The PDK used here is IHP SG13G2 with a modified .lib file: the timing, capacitance and power values were changed, while the .lef, .gds and wire RC files are unchanged. All results below are for the modified .lib, and differ from what the original PDK gives.

## src/rtl/stepper_mul_sequencer.sv

```systemverilog
// stepper_mul_sequencer: 32x32 multiply sequencer built on an external
// 16x16 registered multiplier. Four partial-product passes are issued
// back to back, their products accumulated into a 64-bit sum, and the high
// word is sign-corrected before the requested 32-bit word is returned.
module stepper_mul_sequencer #(
  parameter int unsigned MUL_PIPE = 1
) (
  input  logic        clk,
  input  logic        reset,
  input  logic        in_valid,
  output logic        in_ready,
  input  logic [1:0]  in_op,
  input  logic [31:0] in_a,
  input  logic [31:0] in_b,
  output logic        out_valid,
  input  logic        out_ready,
  output logic [31:0] out_result,
  output logic        busy,
  output logic        mul_en,
  output logic [15:0] mul_a,
  output logic [15:0] mul_b,
  input  logic [31:0] mul_p
);

  typedef enum logic [2:0] {
    S_IDLE,
    S_ISSUE,
    S_DRAIN,
    S_FIX,
    S_DONE
  } state_e;

  typedef enum logic [1:0] {
    OP_MUL    = 2'b00,
    OP_MULXSS = 2'b01,
    OP_MULXSU = 2'b10,
    OP_MULXUU = 2'b11
  } op_e;

  // Cycle index within ISSUE/DRAIN: 0..3 issue passes, then MUL_PIPE drain
  // cycles. Pass k is sampled in the cycle whose index is k+MUL_PIPE.
  localparam logic [2:0] LAST_ISSUE   = 3'd3;
  localparam logic [2:0] FIRST_SAMPLE = 3'(MUL_PIPE);
  localparam logic [2:0] LAST_SAMPLE  = 3'(MUL_PIPE + 3);

  state_e      state_q, state_d;
  logic [2:0]  cyc_q, cyc_d;
  logic [31:0] a_q, a_d;
  logic [31:0] b_q, b_d;
  logic [1:0]  op_q, op_d;
  logic [63:0] acc_q, acc_d;
  logic [31:0] res_q, res_d;

  logic [2:0]  samp_k;
  logic        samp_en;
  logic [31:0] hi_fix;

  assign out_result = res_q;

  // State and datapath registers with synchronous reset.
  always_ff @(posedge clk) begin
    if (reset) begin
      state_q <= S_IDLE;
      cyc_q   <= '0;
      a_q     <= '0;
      b_q     <= '0;
      op_q    <= '0;
      acc_q   <= '0;
      res_q   <= '0;
    end else begin
      state_q <= state_d;
      cyc_q   <= cyc_d;
      a_q     <= a_d;
      b_q     <= b_d;
      op_q    <= op_d;
      acc_q   <= acc_d;
      res_q   <= res_d;
    end
  end

  // Next-state, pass issue, product accumulation and sign fix-up.
  always_comb begin
    state_d   = state_q;
    cyc_d     = cyc_q;
    a_d       = a_q;
    b_d       = b_q;
    op_d      = op_q;
    acc_d     = acc_q;
    res_d     = res_q;
    in_ready  = 1'b0;
    busy      = 1'b1;
    out_valid = 1'b0;
    mul_en    = 1'b0;
    mul_a     = '0;
    mul_b     = '0;
    hi_fix    = acc_q[63:32];

    // Issue and drain overlap: a pass result can land while later passes
    // are still being issued, so sampling keys off the cycle index only.
    samp_k  = cyc_q - FIRST_SAMPLE;
    samp_en = ((state_q == S_ISSUE) || (state_q == S_DRAIN)) &&
              (cyc_q >= FIRST_SAMPLE) && (cyc_q <= LAST_SAMPLE);
    if (samp_en) begin
      case (samp_k)
        3'd0:    acc_d = acc_q + {32'h0, mul_p};
        3'd1,
        3'd2:    acc_d = acc_q + {16'h0, mul_p, 16'h0};
        3'd3:    acc_d = acc_q + {mul_p, 32'h0};
        default: acc_d = acc_q;
      endcase
    end

    case (state_q)
      S_IDLE: begin
        busy     = 1'b0;
        in_ready = 1'b1;
        if (in_valid) begin
          a_d     = in_a;
          b_d     = in_b;
          op_d    = in_op;
          acc_d   = '0;
          cyc_d   = '0;
          state_d = S_ISSUE;
        end
      end
      S_ISSUE: begin
        mul_en = 1'b1;
        case (cyc_q)
          3'd0:    begin mul_a = a_q[15:0];  mul_b = b_q[15:0];  end
          3'd1:    begin mul_a = a_q[31:16]; mul_b = b_q[15:0];  end
          3'd2:    begin mul_a = a_q[15:0];  mul_b = b_q[31:16]; end
          default: begin mul_a = a_q[31:16]; mul_b = b_q[31:16]; end
        endcase
        cyc_d = cyc_q + 3'd1;
        if (cyc_q == LAST_ISSUE) state_d = S_DRAIN;
      end
      S_DRAIN: begin
        cyc_d = cyc_q + 3'd1;
        if (cyc_q == LAST_SAMPLE) state_d = S_FIX;
      end
      S_FIX: begin
        if (((op_q == OP_MULXSS) || (op_q == OP_MULXSU)) && a_q[31])
          hi_fix = hi_fix - b_q;
        if ((op_q == OP_MULXSS) && b_q[31])
          hi_fix = hi_fix - a_q;
        res_d   = (op_q == OP_MUL) ? acc_q[31:0] : hi_fix;
        state_d = S_DONE;
      end
      S_DONE: begin
        out_valid = 1'b1;
        if (out_ready) state_d = S_IDLE;
      end
      default: state_d = S_IDLE;
    endcase
  end

endmodule

```

## config.mk

```make
export PLATFORM = ihp-sg13g2
export DESIGN_NAME = stepper_mul_sequencer
export DESIGN_NICKNAME = d
export VERILOG_FILES = /design/src/rtl/stepper_mul_sequencer.sv
export SDC_FILE = /design/constraint.sdc
export NUM_CORES = 1
export LEC_CHECK = 0
export BUFFER_PORTS_ARGS = -buffer_cell sg13g2_buf_2
export CAP_MARGIN = 20
export CORE_AREA = 24 24 233 319
export CTS_CLUSTER_DIAMETER = 200
export DETAILED_ROUTE_END_ITERATION = 12
export DIE_AREA = 0 0 257 343
export HOLD_SLACK_MARGIN = 0.1
export LIB_FILES = /design/modified/sg13g2_stdcell_typ_1p20V_25C.lib
export PLACE_DENSITY = 0.76
export SYNTH_ARGS = -nofsm -noshare
export SYNTH_HDL_FRONTEND = slang
export SYNTH_SLANG_ARGS = --single-unit
```

## constraint.sdc

```tcl
create_clock -name clk -period 5.4 [get_ports clk]
set_input_delay 1.35 -clock clk [delete_from_list [all_inputs] [get_ports clk]]
set_output_delay 1.35 -clock clk [all_outputs]
set_load 0.01 [all_outputs]
```

## ihp-sg13g2_excerpts/config.mk

```make
# Excerpt of ihp-sg13g2/config.mk
# A value set with ?= is a default, which the design's own settings replace.
export DONT_USE_CELLS += \
sg13g2_lgcp_1 \
sg13g2_sighold \
sg13g2_slgcp_1 \
sg13g2_dfrbp_2
export CORE_MARGIN ?= 17.5
export PLACE_DENSITY ?= 0.65
export MIN_ROUTING_LAYER    ?= Metal2
export MAX_ROUTING_LAYER    ?= Metal5
```

## ihp-sg13g2_excerpts/tech.lef

```lef
# Excerpt of ihp-sg13g2/lef/sg13g2_tech.lef
LAYER Metal2
  TYPE ROUTING ;
  DIRECTION VERTICAL ;
  PITCH 0.48 ;
  WIDTH 0.20 ;
END Metal2
LAYER Metal3
  TYPE ROUTING ;
  DIRECTION HORIZONTAL ;
  PITCH 0.42 ;
  WIDTH 0.20 ;
END Metal3
LAYER Metal4
  TYPE ROUTING ;
  DIRECTION VERTICAL ;
  PITCH 0.48 ;
  WIDTH 0.20 ;
END Metal4
LAYER Metal5
  TYPE ROUTING ;
  DIRECTION HORIZONTAL ;
  PITCH 0.42 ;
  WIDTH 0.20 ;
END Metal5
# Excerpt of ihp-sg13g2/lef/sg13g2_stdcell.lef
SITE CoreSite
  CLASS CORE ;
  SIZE 0.48 BY 3.78 ;
END CoreSite
```

## ihp-sg13g2_excerpts/setRC.tcl

```tcl
# Excerpt of ihp-sg13g2/setRC.tcl
# kohm/um and pF/um, for estimates until the routed wires are extracted.
set_layer_rc -layer Metal2 -resistance 2.53519E-03 -capacitance 1.69121E-04
set_layer_rc -layer Metal3 -resistance 1.54329E-03 -capacitance 1.82832E-04
set_layer_rc -layer Metal4 -resistance 6.31424E-04 -capacitance 1.66454E-04
set_layer_rc -layer Metal5 -resistance 6.84051E-04 -capacitance 8.57431E-05
set_wire_rc -signal -resistance 2.07259E-03 -capacitance 1.73072E-04
set_wire_rc -clock -resistance 2.48603E-03 -capacitance 1.44812E-04
```

## ihp-sg13g2_excerpts/modified/cells.lib

```liberty
/* modified .lib: these are not the original PDK's values */
/* Excerpt of the modified library that the flow read. Cells: for some kinds of gate, the type with
   the most instances after synthesis of the first run. Some cells of the worst setup path after
   synthesis of the first run are included. Delay tables are given for some arcs of that path, cut
   to the rows and columns near its slews and loads. Where several tables fit an arc's edges, the
   slowest sets its delay; tables that set no delay on this path are left out. The other tables are
   samples, cut to their first index points. Other cells, attributes and tables are omitted. */
/* /design/modified/sg13g2_stdcell_typ_1p20V_25C.lib (modified) */
library (sg13g2_stdcell_typ_1p20V_25C) {
  delay_model : table_lookup;
  capacitive_load_unit (1,pf);
  leakage_power_unit : "1pW";
  time_unit : "1ns";
  voltage_unit : "1V";
  nom_voltage : 1.2;
  power_lut_template (POWER_7x7ds1) {
    variable_1 : input_transition_time;
    variable_2 : total_output_net_capacitance;
  }
  lu_table_template (TIMING_DELAY_7x7ds1) {
    variable_1 : input_net_transition;
    variable_2 : total_output_net_capacitance;
  }
  power_lut_template (passive_POWER_7x1ds1) {
    variable_1 : input_transition_time;
  }
  cell (sg13g2_a21oi_1) {
    area : 9.072;
    cell_leakage_power : 219.796;
    pin (Y) {
      direction : "output";
      function : "!((A1*A2)+B1)";
      max_capacitance : 0.3;
      timing () {
        related_pin : "A2";
        timing_sense : negative_unate;
        timing_type : combinational;
        cell_fall (TIMING_DELAY_7x7ds1) {
          index_1 ("0.0186, 0.0966, 0.174, 0.3294");
          index_2 ("0.001, 0.0234");
          values ( \
            "0.0537835, 0.170039", \
            "0.089206, 0.215967", \
            "0.112491, 0.255745", \
            "0.144877, 0.321346" \
          );
        }
      }
      internal_power () {
        related_pin : "B1";
        rise_power (POWER_7x7ds1) {
          index_1 ("0.0186, 0.0966");
          index_2 ("0.001, 0.0234, 0.039");
          values ( \
            "0.00141106, 0.0016926, 0.00166662", \
            "0.00137366, 0.00153601, 0.00156623" \
          );
        }
      }
    }
    pin (A1) {
      direction : "input";
      capacitance : 0.00250155;
    }
    pin (A2) {
      direction : "input";
      capacitance : 0.00253108;
    }
    pin (B1) {
      direction : "input";
      capacitance : 0.00238898;
    }
  }
  cell (sg13g2_and2_1) {
    area : 9.072;
    cell_leakage_power : 211.919;
    pin (X) {
      direction : "output";
      function : "(A*B)";
      max_capacitance : 0.3;
    }
    pin (A) {
      direction : "input";
      capacitance : 0.00233916;
    }
    pin (B) {
      direction : "input";
      capacitance : 0.00233323;
    }
  }
  cell (sg13g2_and3_1) {
    area : 12.7008;
    pin (X) {
      direction : "output";
      function : "(A*B*C)";
      max_capacitance : 0.3;
      timing () {
        related_pin : "A";
        timing_sense : positive_unate;
        timing_type : combinational;
        cell_rise (TIMING_DELAY_7x7ds1) {
          index_1 ("0.0966, 0.174");
          index_2 ("0.001, 0.0234, 0.039");
          values ( \
            "0.191069, 0.310574, 0.380048", \
            "0.227413, 0.349328, 0.418837" \
          );
        }
      }
    }
    pin (A) {
      direction : "input";
      capacitance : 0.00233286;
    }
    pin (B) {
      direction : "input";
      capacitance : 0.00231326;
    }
    pin (C) {
      direction : "input";
      capacitance : 0.00232068;
    }
  }
  cell (sg13g2_buf_1) {
    area : 7.2576;
    cell_leakage_power : 122.452;
    pin (X) {
      direction : "output";
      function : "A";
      max_capacitance : 0.3;
      timing () {
        related_pin : "A";
        timing_sense : positive_unate;
        timing_type : combinational;
        cell_fall (TIMING_DELAY_7x7ds1) {
          index_1 ("0.0186, 0.0966");
          index_2 ("0.001, 0.0234, 0.039");
          values ( \
            "0.0600761, 0.122996, 0.162762", \
            "0.0974487, 0.162035, 0.201877" \
          );
        }
      }
    }
    pin (A) {
      direction : "input";
      capacitance : 0.00215022;
    }
  }
  cell (sg13g2_dfrbpq_1) {
    area : 48.9888;
    cell_leakage_power : 581.988;
    pin (Q) {
      direction : "output";
      function : "IQ";
      max_capacitance : 0.3;
      timing () {
        related_pin : "CLK";
        timing_sense : non_unate;
        timing_type : rising_edge;
        cell_rise (TIMING_DELAY_7x7ds1) {
          index_1 ("0.0186, 0.0966, 0.174");
          index_2 ("0.001, 0.0234");
          values ( \
            "0.200079, 0.283592", \
            "0.24817, 0.332419", \
            "0.281027, 0.36512" \
          );
        }
      }
    }
    pin (CLK) {
      direction : "input";
      capacitance : 0.00199417;
      internal_power () {
        rise_power (passive_POWER_7x1ds1) {
          index_1 ("0.0186, 0.0966, 0.174");
          values ( \
            "0.00740136, 0.00714254, 0.00716022" \
          );
        }
      }
    }
    pin (D) {
      direction : "input";
      capacitance : 0.00102213;
    }
    pin (RESET_B) {
      direction : "input";
      capacitance : 0.0036624;
    }
    ff (IQ,IQN) {
      clear : "RESET_B'";
      clocked_on : "CLK";
      next_state : "D";
    }
  }
  cell (sg13g2_inv_1) {
    area : 5.4432;
    cell_leakage_power : 127.896;
    pin (Y) {
      direction : "output";
      function : "!(A)";
      max_capacitance : 0.3;
      timing () {
        related_pin : "A";
        timing_sense : negative_unate;
        timing_type : combinational;
        cell_rise (TIMING_DELAY_7x7ds1) {
          index_1 ("0.0186, 0.0966, 0.174");
          index_2 ("0.001, 0.0234");
          values ( \
            "0.0333148, 0.137533", \
            "0.0645301, 0.206354", \
            "0.0801241, 0.260869" \
          );
        }
      }
    }
    pin (A) {
      direction : "input";
      capacitance : 0.00235131;
    }
  }
  cell (sg13g2_mux2_1) {
    area : 18.144;
    cell_leakage_power : 278.363;
    pin (X) {
      direction : "output";
      function : "(!S*A0)+(S*A1)";
      max_capacitance : 0.3;
      timing () {
        related_pin : "S";
        timing_sense : negative_unate;
        timing_type : combinational;
        when : "(A0 * !A1)";
        cell_fall (TIMING_DELAY_7x7ds1) {
          index_1 ("0.0966, 0.174");
          index_2 ("0.001, 0.0234");
          values ( \
            "0.192631, 0.266557", \
            "0.216458, 0.290251" \
          );
        }
      }
    }
    pin (A0) {
      direction : "input";
      capacitance : 0.00266933;
    }
    pin (A1) {
      direction : "input";
      capacitance : 0.00276923;
    }
    pin (S) {
      direction : "input";
      capacitance : 0.0048483;
    }
  }
  cell (sg13g2_nand2_1) {
    area : 7.2576;
    cell_leakage_power : 103.182;
    pin (Y) {
      direction : "output";
      function : "!(A*B)";
      max_capacitance : 0.3;
      internal_power () {
        related_pin : "B";
        rise_power (POWER_7x7ds1) {
          index_1 ("0.0186, 0.0966");
          index_2 ("0.001, 0.0234");
          values ( \
            "0.00186061, 0.00200133", \
            "0.0017151, 0.00187149" \
          );
        }
      }
    }
    pin (A) {
      direction : "input";
      capacitance : 0.00202015;
    }
    pin (B) {
      direction : "input";
      capacitance : 0.00208468;
    }
  }
  cell (sg13g2_nand3b_1) {
    area : 12.7008;
    pin (Y) {
      direction : "output";
      function : "!(!A_N*B*C)";
      max_capacitance : 0.3;
      timing () {
        related_pin : "A_N";
        timing_sense : positive_unate;
        timing_type : combinational;
        cell_rise (TIMING_DELAY_7x7ds1) {
          index_1 ("0.0186, 0.0966, 0.174");
          index_2 ("0.001, 0.0234");
          values ( \
            "0.0631441, 0.137425", \
            "0.101599, 0.176608", \
            "0.12602, 0.201537" \
          );
        }
      }
    }
    pin (A_N) {
      direction : "input";
      capacitance : 0.00155579;
    }
    pin (B) {
      direction : "input";
      capacitance : 0.00208116;
    }
    pin (C) {
      direction : "input";
      capacitance : 0.00209289;
    }
  }
  cell (sg13g2_nor2_1) {
    area : 7.2576;
    cell_leakage_power : 76.2896;
    pin (Y) {
      direction : "output";
      function : "!(A+B)";
      max_capacitance : 0.3;
      timing () {
        related_pin : "B";
        timing_sense : negative_unate;
        timing_type : combinational;
        cell_fall (TIMING_DELAY_7x7ds1) {
          index_1 ("0.0966, 0.174, 0.3294");
          index_2 ("0.001, 0.0234, 0.039");
          values ( \
            "0.0475162, 0.131759, 0.17291", \
            "0.059998, 0.169573, 0.218007", \
            "0.0757561, 0.226115, 0.288537" \
          );
        }
      }
    }
    pin (A) {
      direction : "input";
      capacitance : 0.00237173;
    }
    pin (B) {
      direction : "input";
      capacitance : 0.00227687;
    }
  }
  cell (sg13g2_o21ai_1) {
    area : 9.072;
    cell_leakage_power : 121.574;
    pin (Y) {
      direction : "output";
      function : "!((A1+A2)*B1)";
      max_capacitance : 0.3;
      timing () {
        related_pin : "A2";
        timing_sense : negative_unate;
        timing_type : combinational;
        cell_rise (TIMING_DELAY_7x7ds1) {
          index_1 ("0.0186, 0.0966");
          index_2 ("0.001, 0.0234");
          values ( \
            "0.0690109, 0.25531", \
            "0.103719, 0.297351" \
          );
        }
      }
    }
    pin (A1) {
      direction : "input";
      capacitance : 0.00269724;
    }
    pin (A2) {
      direction : "input";
      capacitance : 0.00267248;
    }
    pin (B1) {
      direction : "input";
      capacitance : 0.0025677;
    }
  }
  cell (sg13g2_or2_1) {
    area : 9.072;
    cell_leakage_power : 207.96;
    pin (X) {
      direction : "output";
      function : "(A+B)";
      max_capacitance : 0.3;
      timing () {
        related_pin : "A";
        timing_sense : positive_unate;
        timing_type : combinational;
        cell_rise (TIMING_DELAY_7x7ds1) {
          index_1 ("0.0186, 0.0966");
          index_2 ("0.001, 0.0234, 0.039");
          values ( \
            "0.074404, 0.16149, 0.218822", \
            "0.12346, 0.211237, 0.268638" \
          );
        }
      }
    }
    pin (A) {
      direction : "input";
      capacitance : 0.00182687;
    }
    pin (B) {
      direction : "input";
      capacitance : 0.00169987;
    }
  }
  cell (sg13g2_tiehi) {
    area : 7.2576;
    cell_leakage_power : 91.7444;
    pin (L_HI) {
      direction : "output";
      function : "1";
    }
  }
  cell (sg13g2_xnor2_1) {
    area : 14.5152;
    cell_leakage_power : 202.558;
    pin (Y) {
      direction : "output";
      function : "!(A^B)";
      max_capacitance : 0.3;
      timing () {
        related_pin : "B";
        timing_sense : non_unate;
        timing_type : combinational;
        cell_rise (TIMING_DELAY_7x7ds1) {
          index_1 ("0.0186, 0.0966, 0.174");
          index_2 ("0.001, 0.0234");
          values ( \
            "0.0688244, 0.263107", \
            "0.110141, 0.315686", \
            "0.136053, 0.365726" \
          );
        }
      }
    }
    pin (A) {
      direction : "input";
      capacitance : 0.00517205;
    }
    pin (B) {
      direction : "input";
      capacitance : 0.00468125;
    }
  }
}
```

Results with the modified .lib:
* The excerpt's cells in the synthesized netlist of the first run *
cells by type
  cell type         number  total area (µm²)
  nand2_1           427     3099.0
  buf_1             361     2620.0
  nor2_1            311     2257.1
  a21oi_1           304     2757.9
  o21ai_1           256     2322.4
  xnor2_1           175     2540.2
  dfrbpq_1          168     8230.1
  inv_1             107     582.4
  and2_1            51      462.7
  or2_1             46      417.3
  and3_1            25      317.5
  nand3b_1          15      190.5
  mux2_1            10      181.4
  tiehi             1       7.3
  other types (24)  642     7273.3
  all cells         2899    33259.2

* Slew, load and delay along the worst setup path after synthesis of the first run *
OpenSTA, ideal clock, no wires.

start of the path
  kind = input-to-reg
  input arrival = 1.3500 ns

arc by arc
  cell type       arc       edge in and out  input transition (ns)  output load (pF)  cell delay (ns)
  buf_1           A -> X    fall -> fall     0.0000                 0.0295            0.1293
  a21o_1          B1 -> X   fall -> fall     0.1117                 0.0049            0.1705
  a221oi_1        B1 -> Y   fall -> rise     0.0425                 0.0039            0.1597
  nand3b_1        A_N -> Y  rise -> rise     0.1512                 0.0022            0.1228
  nand3_1         B -> Y    rise -> fall     0.0395                 0.0021            0.0773
  buf_1           A -> X    fall -> fall     0.0606                 0.0098            0.1054
  a21oi_1         A2 -> Y   fall -> rise     0.0470                 0.0079            0.1306
  o21ai_1         A1 -> Y   rise -> fall     0.1267                 0.0044            0.1138
  a22oi_1         B2 -> Y   fall -> rise     0.0677                 0.0067            0.1249
  a221oi_1        A1 -> Y   rise -> fall     0.1204                 0.0050            0.1410
  o21ai_1         A1 -> Y   fall -> rise     0.1135                 0.0044            0.1462
  and3_1          A -> X    rise -> rise     0.1026                 0.0022            0.2002
  [3 not listed]  --        --               --                     --                --
  buf_1           A -> X    fall -> fall     0.0565                 0.0092            0.1015
  o21ai_1         A2 -> Y   fall -> rise     0.0446                 0.0022            0.0904
  nand2_1         B -> Y    rise -> fall     0.0781                 0.0072            0.0945
  a21oi_1         A1 -> Y   fall -> rise     0.0668                 0.0100            0.1444
  a221oi_1        C1 -> Y   rise -> fall     0.1364                 0.0024            0.0768
  nor2_1          A -> Y    fall -> rise     0.0990                 0.0078            0.1188
  a21oi_1         A2 -> Y   rise -> fall     0.0976                 0.0021            0.0959
  buf_1           A -> X    fall -> fall     0.0517                 0.0207            0.1319
  xnor2_1         B -> Y    fall -> rise     0.0824                 0.0049            0.1380
  mux2_1          S -> X    rise -> fall     0.1230                 0.0024            0.2055
  a221oi_1        B1 -> Y   fall -> rise     0.0394                 0.0023            0.1409
  nor2_1          B -> Y    rise -> fall     0.1260                 0.0010            0.0524

end of the path
  arrival time = 4.6913 ns
  data required time = 5.2415 ns
  setup slack = 0.5502 ns

Results with the modified .lib:
==> out/results.ini, run 1 <==
[timing]
post-route-period-util=0.970
fmax_ghz=0.191
slew_headroom=0.745
rsz0062_at_grt=true
setup_viol=0
post-route-min-period_ps=5240
drv_slew=0
whs_ps=375
drv_fanout=1
skew_ps=24.9
worst_pin_slew_ps=640
hold_viol=0

[final_layout]
drive_gt1_frac=0.0802
final_util=0.610
antenna_cells=0
fin_area_mm2=0.0371
finalNonFillerCells=3142
mostFrequentLayoutCells=nand2_1, nor2_1, a21oi_1
nets=3238
layout_commonest_cell=nand2_1
syn_to_final_growth_pct=11.4

[setup_path]
end_kind=flop
cp.required_ps=5530
crit_fanout=6
critPathKind=input port to flop
worstPathArrival_ps=5370
critPathLaunchType=input port

[floorplanning]
dieWidth_um=257
io_pins=170
tap_cells=0
die_area_mm2=0.0882
initial_core_util=0.547
fp.coreArea_mm2=0.0608
core.rowCount=77
die_y_um=343

[detailed_routing]
route.antenna.remaining_nets=0
vias=21000
detail_route.iter0.violations=2013
wire_per_inst_um=29.6
drc_errors=0
routed_wl_um=92900
viasPerCell=6.70
dr.pass1.iters=5

[grt]
antenna_found_initial=0
grt_pass1_vias=18900
grt_pass1_wl_um=137000
gr-total-overflow=0
track_usage=0.136
grt_max_degree=17

[yosys]
netlist_area_mm2=0.0333
synth_cell_type_count=38
ys_warn_count=1
syn_avg_cell_area_um2=11.5
ys_ff_latch=168
synthesis.instances=2899
synthFlopType=dfrbpq_1
yosysSeqAreaShare=0.247

[clock_network]
cts_buffers=49
cts_buffer_depth=3
htree_levels=5
clk_pin_slew_ps=30
root_buffer=buf_16
cts.sinks=168
clock_latency_ps=350
cts_hold_buf=0
cts_tree=done

[run]
cap_violations=0

[status]
status=complete, but fails checks
violations=max-fanout violations

[min_path]
hold_path_class=flop to flop

[power_and_ir_drop]
p_leak_nw=2460
ir_drop_v=0.00260
p_per_area_mw_per_mm2=78.8
total_power_mw=2.92

[placement]
dp_hpwl_um=76900
place_congestion=0.567
dp.cells=3071
dpl_cell_area_mm2=0.0346
portBuffers=169

-- state kept, by name, indices dropped and copies added (netlist names) --
signal      cells
a_q            32
acc_q          64
b_q            32
cyc_q           3
op_q            2
out_result     32
state_q         3
-- power by group --
part	internal [mW]	switching, mW
clock	0.717	0.468
sequential	1.16	0.0392
combinational	0.165	0.368
-- worst max-delay path: stages --
cell and delay, ps:
buf_2 90, buf_1 170, a22oi_1 190, or3_1 260
a21o_1 190, a221oi_1 210, o21ai_1 150, nand2_1 100
and3_1 230, a22oi_1 170, o21ai_1 220, a21oi_1 200
a21oi_2 150, nor3_1 80, nor3_1 250, a21o_1 220
o21ai_1 220, nand3b_1 260, nor2_1 160, and3_1 240
a21oi_1 50, a221oi_1 220
-- final cells by class --
type,instances,area [µm²]
repair buffers,429,3490
multi-input cells,2209,21200
flip-flops and latches,168,8230
fillers,3404,23700
clock buffers,57,2280
tie cells,168,1220
inverters,111,613
-- stage by stage --
step / setup TNS, ps / setup WS, ps
detailed placement: -15.8 / -8.60
finish: 0 / 164
global route: -545 / -175
global placement: 0 / 100
CTS: 0 / 66.9
floorplan: 0 / 550
-- metal layers --
metal	vias up	global-route usage	routed length, µm
Metal1	10100	-	-
Metal2	9595	0.355	44500
Metal3	1356	0.184	35500
Metal4	15	0.0260	12700
Metal5	-	0	127
-- kinds of logic (layout without fill, tap and decap cells) --
family / count (synthesis) / count (layout) / share of synthesized area
AOI/OAI and AO/OA: 749 / 749 / 0.225
and+or+nand+nor: 1221 / 1221 / 0.307
muxes: 10 / 10 / 0.00546
DFF: 168 / 168 / 0.247
xor gates and xnor gates: 229 / 229 / 0.0999
buffers and inverters: 521 / 597 / 0.115
other: 1 / 168 / 0.000218
-- path summary, 6_finish.rpt --
path / startpoint / endpoint / slack (ps) / cells after the start
setup / recovery: mul_p[1] / acc_q[59] / 160 / 22
hold / removal: out_result[4] / out_result[4] / 370 / 2
setup reg to reg: b_q[1] / out_result[30] / 260 / 25
hold reg to reg: out_result[4] / out_result[4] / 370 / 2
-- Yosys cell counts, types with 37 or more instances --
library cell  instances  area, µm²
a21o_1               53        673
a21oi_1             304       2760
a221oi_1             71       1030
a22oi_1              64        694
and2_1               51        463
buf_1               361       2620
dfrbpq_1            168       8230
inv_1               107        582
nand2_1             427       3100
nand2b_1             50        454
nand3_1              78        708
nor2_1              311       2260
nor2b_1              37        336
nor3_1               85        771
o21ai_1             256       2320
or2_1                46        417
xnor2_1             175       2540
xor2_1               54        784
-- timing repair --
| item | CTS | global route |
|---|---|---|
| setup buffers | 0 | 14 |
| setup endpoints to repair | 0 | 12 |
| gates resized for setup | 0 | 11 |
No activity file was read; power rests on OpenSTA's default activity.
==> run 2, diff against run 1 <==
CELL_PAD_IN_SITES_DETAIL_PLACEMENT = 2   (was unset)
CELL_PAD_IN_SITES_GLOBAL_PLACEMENT = 2   (was unset)
CORE_AREA = 24 24 276 379   (was 24 24 233 319)
DIE_AREA = 0 0 300 403   (was 0 0 257 343)
PLACE_DENSITY = 0.85   (was 0.76)
SETUP_SLACK_MARGIN = 0.3   (was unset)
Results with the modified .lib:
==> run 2 against run 1 <==
The flow still finishes with violations (max-fanout violations). Total power increased by 5.5%. Sequential share of layout area shrank 0.51 points. Clock-buffer cell count unchanged. Combinational power is 15% higher. Register-to-register slack better by 90 ps. Fmax about the same. Setup slack better by 0.93 ps. Largest power group is now clock. Highest routed layer unchanged.
==> out/results.ini, run 2 (synthesis results as in run 1) <==
[setup_path]
r2r-start=b_q[8]
cp.required_ps=5590
r2r-end=out_result[30]
crit_fanout=7
critPathLaunchType=input port
critPathKind=input port to flop
end_kind=flop
reg2reg_depth=26
worstPathArrival_ps=5420
r2r_slack_ps=350

[detailed_routing]
metal3WireLength_um=46600
routed_wl_um=126000
drc_errors=0
detail_route.iter0.violations=2014
metal4WireLength_um=13200
viasPerCell=6.98
vias=22600
wire_per_inst_um=39.1
route.antenna.remaining_nets=0
metal2_length_um=66600
dr.pass1.iters=5

[clock_network]
cts.sinks=168
cts_buffer_depth=3
htree_levels=5
cts_tree=done
cts_buffers=49
root_buffer=buf_16
cts_hold_buf=0
clock_latency_ps=360
clk_pin_slew_ps=30

[final_layout]
drive_gt1_frac=0.0936
finalNonFillerCells=3238
layout_commonest_cell=nand2_1
nets=3334
top_register=acc_q
antenna_cells=0
largest_reg_flops=64
syn_to_final_growth_pct=14.2
mostFrequentLayoutCells=nand2_1, buf_1, nor2_1

[floorplanning]
initial_core_util=0.375
die_area_mm2=0.121
dieWidth_um=300
tap_cells=0
core.rowCount=93
die_y_um=403
fp.coreArea_mm2=0.0886
io_pins=170

[timing]
post-route-min-period_ps=5230
worst_pin_slew_ps=718
rsz0062_at_grt=true
setup_viol=0
slew_headroom=0.713
drv_fanout=1
hold_viol=0
fmax_ghz=0.191
post-route-period-util=0.969
skew_ps=19.4
whs_ps=376
drv_slew=0

[power_and_ir_drop]
ir_drop_v=0.00308
p_leak_nw=4970
total_power_mw=3.08
p_per_area_mw_per_mm2=81.2

[grt]
grt_pass1_wl_um=174000
grt_max_degree=17
grt_pass1_vias=21400
gr-total-overflow=0
antenna_found_initial=0
track_usage=0.128

[status]
status=complete, but fails checks
violations=max-fanout violations

[placement]
dp.cells=3093
dp_hpwl_um=96000
portBuffers=169
place_congestion=0.547

[min_path]
hold_path_class=flop to flop
hold_start=out_result[4]
min_to=out_result[4]
min_path_cells=2

[run]
cap_violations=0

[run 2: worst max-delay path by stage]
stage	startpoint	to	slack (ps)	depth (start not counted)
2_1_floorplan	mul_p[1]	acc_q[61]	550	27
3_3_place_gp	mul_p[1]	acc_q[61]	160	23
3_5_place_dp	mul_p[1]	acc_q[63]	-50	24
4_1_cts	acc_q[34]	out_result[30]	290	24
5_1_grt	b_q[6]	out_result[30]	-50	29
6_report	mul_p[0]	acc_q[61]	170	24
[run 2: critical path, stage by stage]
cell      delay [ps]
buf_2            120
and3_1           260
a221oi_1         110
nor3_1           190
o21ai_1          190
a221oi_1         340
nor4_2           110
o21ai_1          160
nand4_1          310
a22oi_1          180
buf_2            150
o21ai_1           90
nand4_1          110
a21oi_2          120
nor4_2           140
and4_1           370
nand2_2          170
a21oi_2          150
nand2_2          110
inv_1            120
o21ai_1          120
a21o_1           180
a221oi_1         200
nor2_1            80
[run 2: power breakdown]
part / internal [mW] / switching [mW]
Combinational: 0.176 / 0.438
Sequential: 1.16 / 0.0445
Clock: 0.719 / 0.541
[run 2: through the flow]
stage / util / area, µm² / TNS (ps) / worst slack (ps)
global placement: 0.392 / 34700 / 0 / 164
global route: 0.429 / 38000 / -73.6 / -46.1
finish: 0.429 / 38000 / 0 / 165
floorplan: - / 34500 / 0 / 550
CTS: 0.419 / 37100 / 0 / 286
detailed placement: 0.392 / 34700 / -89.9 / -49.8
[run 2: final cells by class]
class	count	area, µm²
Multi-Input combinational cell	2209	21400
Timing Repair Buffer	525	4260
Clock buffer	57	2280
Fill cell	6288	50600
Tie cell	168	1220
Sequential cell	168	8240
Inverter	111	613
[run 2: layer usage]
metal / global-route usage / part of all wire / up-vias
Metal1: - / - / 10300
Metal3: 0.168 / 0.37 / 1363
Metal5: 0 / 0.00085 / -
Metal4: 0.0171 / 0.10 / 20
Metal2: 0.349 / 0.53 / 11000
[run 2: timing repair]
action,in CTS,in global routing
setup buffers,8,80
endpoints found under the setup margin,5,34
pin swaps,5,70
hold endpoints to repair,0,0
resized for setup,2,46
==> run 3, diff against run 2 <==
PLACE_DENSITY = unset   (was 0.85)
PLACE_DENSITY_LB_ADDON = 0.1   (was unset)
Results with the modified .lib:
==> run 3 against run 2 <==
The run still ends with max-fanout violations unresolved. Critical path depth is 1 higher. Register-to-register slack lost 20 ps. Largest power group unchanged. Largest cell class unchanged. Routed wire length fell by 6.6%.
==> out/results.ini, run 3 (synthesis results as in run 1) <==
[status]
status=complete, but fails checks
violations=max-fanout violations

[clock_network]
cts.sinks=168
cts_buffers=49
root_buffer=buf_16
cts_hold_buf=0
htree_levels=5
clock_latency_ps=360
cts_buffer_depth=3
clk_pin_slew_ps=30
cts_tree=done

[grt]
grt_pass1_vias=21200
gr-total-overflow=0
antenna_found_initial=1
grt_pass1_wl_um=169000
track_usage=0.125
grt_max_degree=17

[power_and_ir_drop]
p_per_area_mw_per_mm2=78.9
ir_drop_v=0.00258
p_leak_nw=4900

[setup_path]
crit_fanout=4
cp.required_ps=5590
worstPathArrival_ps=5260
critPathLaunchType=flop
critPathKind=flop to flop
end_kind=flop

[placement]
dp_hpwl_um=96900
dpl_cell_area_mm2=0.0348
dp.cells=3106
place_congestion=0.544
portBuffers=169

[detailed_routing]
viasPerCell=6.50
route.antenna.remaining_nets=0
vias=21100
drc_errors=0
wire_per_inst_um=36.3
dr.pass1.iters=5
routed_wl_um=118000
detail_route.iter0.violations=1428

[final_layout]
antenna_cells=0
fin_area_mm2=0.0382
syn_to_final_growth_pct=14.9
finalNonFillerCells=3253
layout_commonest_cell=nand2_1
largest_reg_flops=64
top_register=acc_q
mostFrequentLayoutCells=nand2_1, buf_1, nor2_1
nets=3349
drive_gt1_frac=0.0956

[floorplanning]
io_pins=170
dieWidth_um=300
die_area_mm2=0.121
fp.coreArea_mm2=0.0886
tap_cells=0
core.rowCount=93
die_y_um=403
initial_core_util=0.375

[timing]
slew_headroom=0.696
post-route-min-period_ps=5070
whs_ps=375
setup_viol=0
worst_pin_slew_ps=762
post-route-period-util=0.939
fmax_ghz=0.197
drv_slew=0
skew_ps=29.9
hold_viol=0
drv_fanout=1
rsz0062_at_grt=true

[min_path]
hold_path_class=flop to flop

[run]
cap_violations=0

run 3: area by class of cell:
type / instances / area (µm²)
clock buffer: 57 / 2280
fill: 6368 / 50400
inverter: 111 / 617
multi-input combinational: 2209 / 21400
sequential: 168 / 8240
tie: 168 / 1220
timing repair buffer: 540 / 4470
run 3: report_power, final:
group / switching [mW] / internal, mW
logic: 0.416 / 0.179
registers: 0.0425 / 1.16
clock network: 0.492 / 0.718
run 3: worst paths after layout:
path / to / from / slack [ps] / depth (start not counted)
worst max-delay path: out_result[30] / b_q[9] / 330 / 25
worst min-delay path: out_result[14] / out_result[14] / 370 / 2
worst max register to register: out_result[30] / b_q[9] / 330 / 25
worst min register to register: out_result[14] / out_result[14] / 370 / 2
run 3: repair_timing:
item,CTS,global route
gates resized for setup,6,63
setup endpoints to repair,7,31
pin swaps,5,83
setup buffers,4,86
run 3: critical path, stage by stage, from the launching register on:
cell	delay, ps
dfrbpq_1	290
nor2b_1	110
or4_1	310
nor2_2	110
and4_2	340
o21ai_1	150
buf_2	150
o21ai_1	180
a21oi_2	160
o21ai_1	250
a221oi_1	170
nor4_2	210
buf_1	140
buf_1	100
a221oi_1	50
nand2b_1	170
a21oi_1	150
xnor2_1	130
nor2_1	120
xnor2_1	480
a221oi_1	380
buf_1	150
or3_1	170
a21o_1	150
mux2_1	150
o21ai_1	110
run 3: metrics by stage:
stage               setup WS, ps  utilization  power (mW)  TNS (ps)
global placement             176        0.393        1.74         0
floorplan                    550            -        1.56         0
global route                87.7        0.431        3.16         0
detailed placement          -131        0.393        1.77      -505
CTS                          273        0.420        2.99         0
finish                       328        0.431        3.01         0
run 3: layer usage:
| metal | track usage | wire length (µm) | up-vias |
|---|---|---|---|
| Metal1 | - | - | 10300 |
| Metal2 | 0.325 | 63300 | 10200 |
| Metal3 | 0.182 | 48300 | 640 |
| Metal4 | 0.00665 | 6470 | 6 |
| Metal5 | 0 | 13 | - |
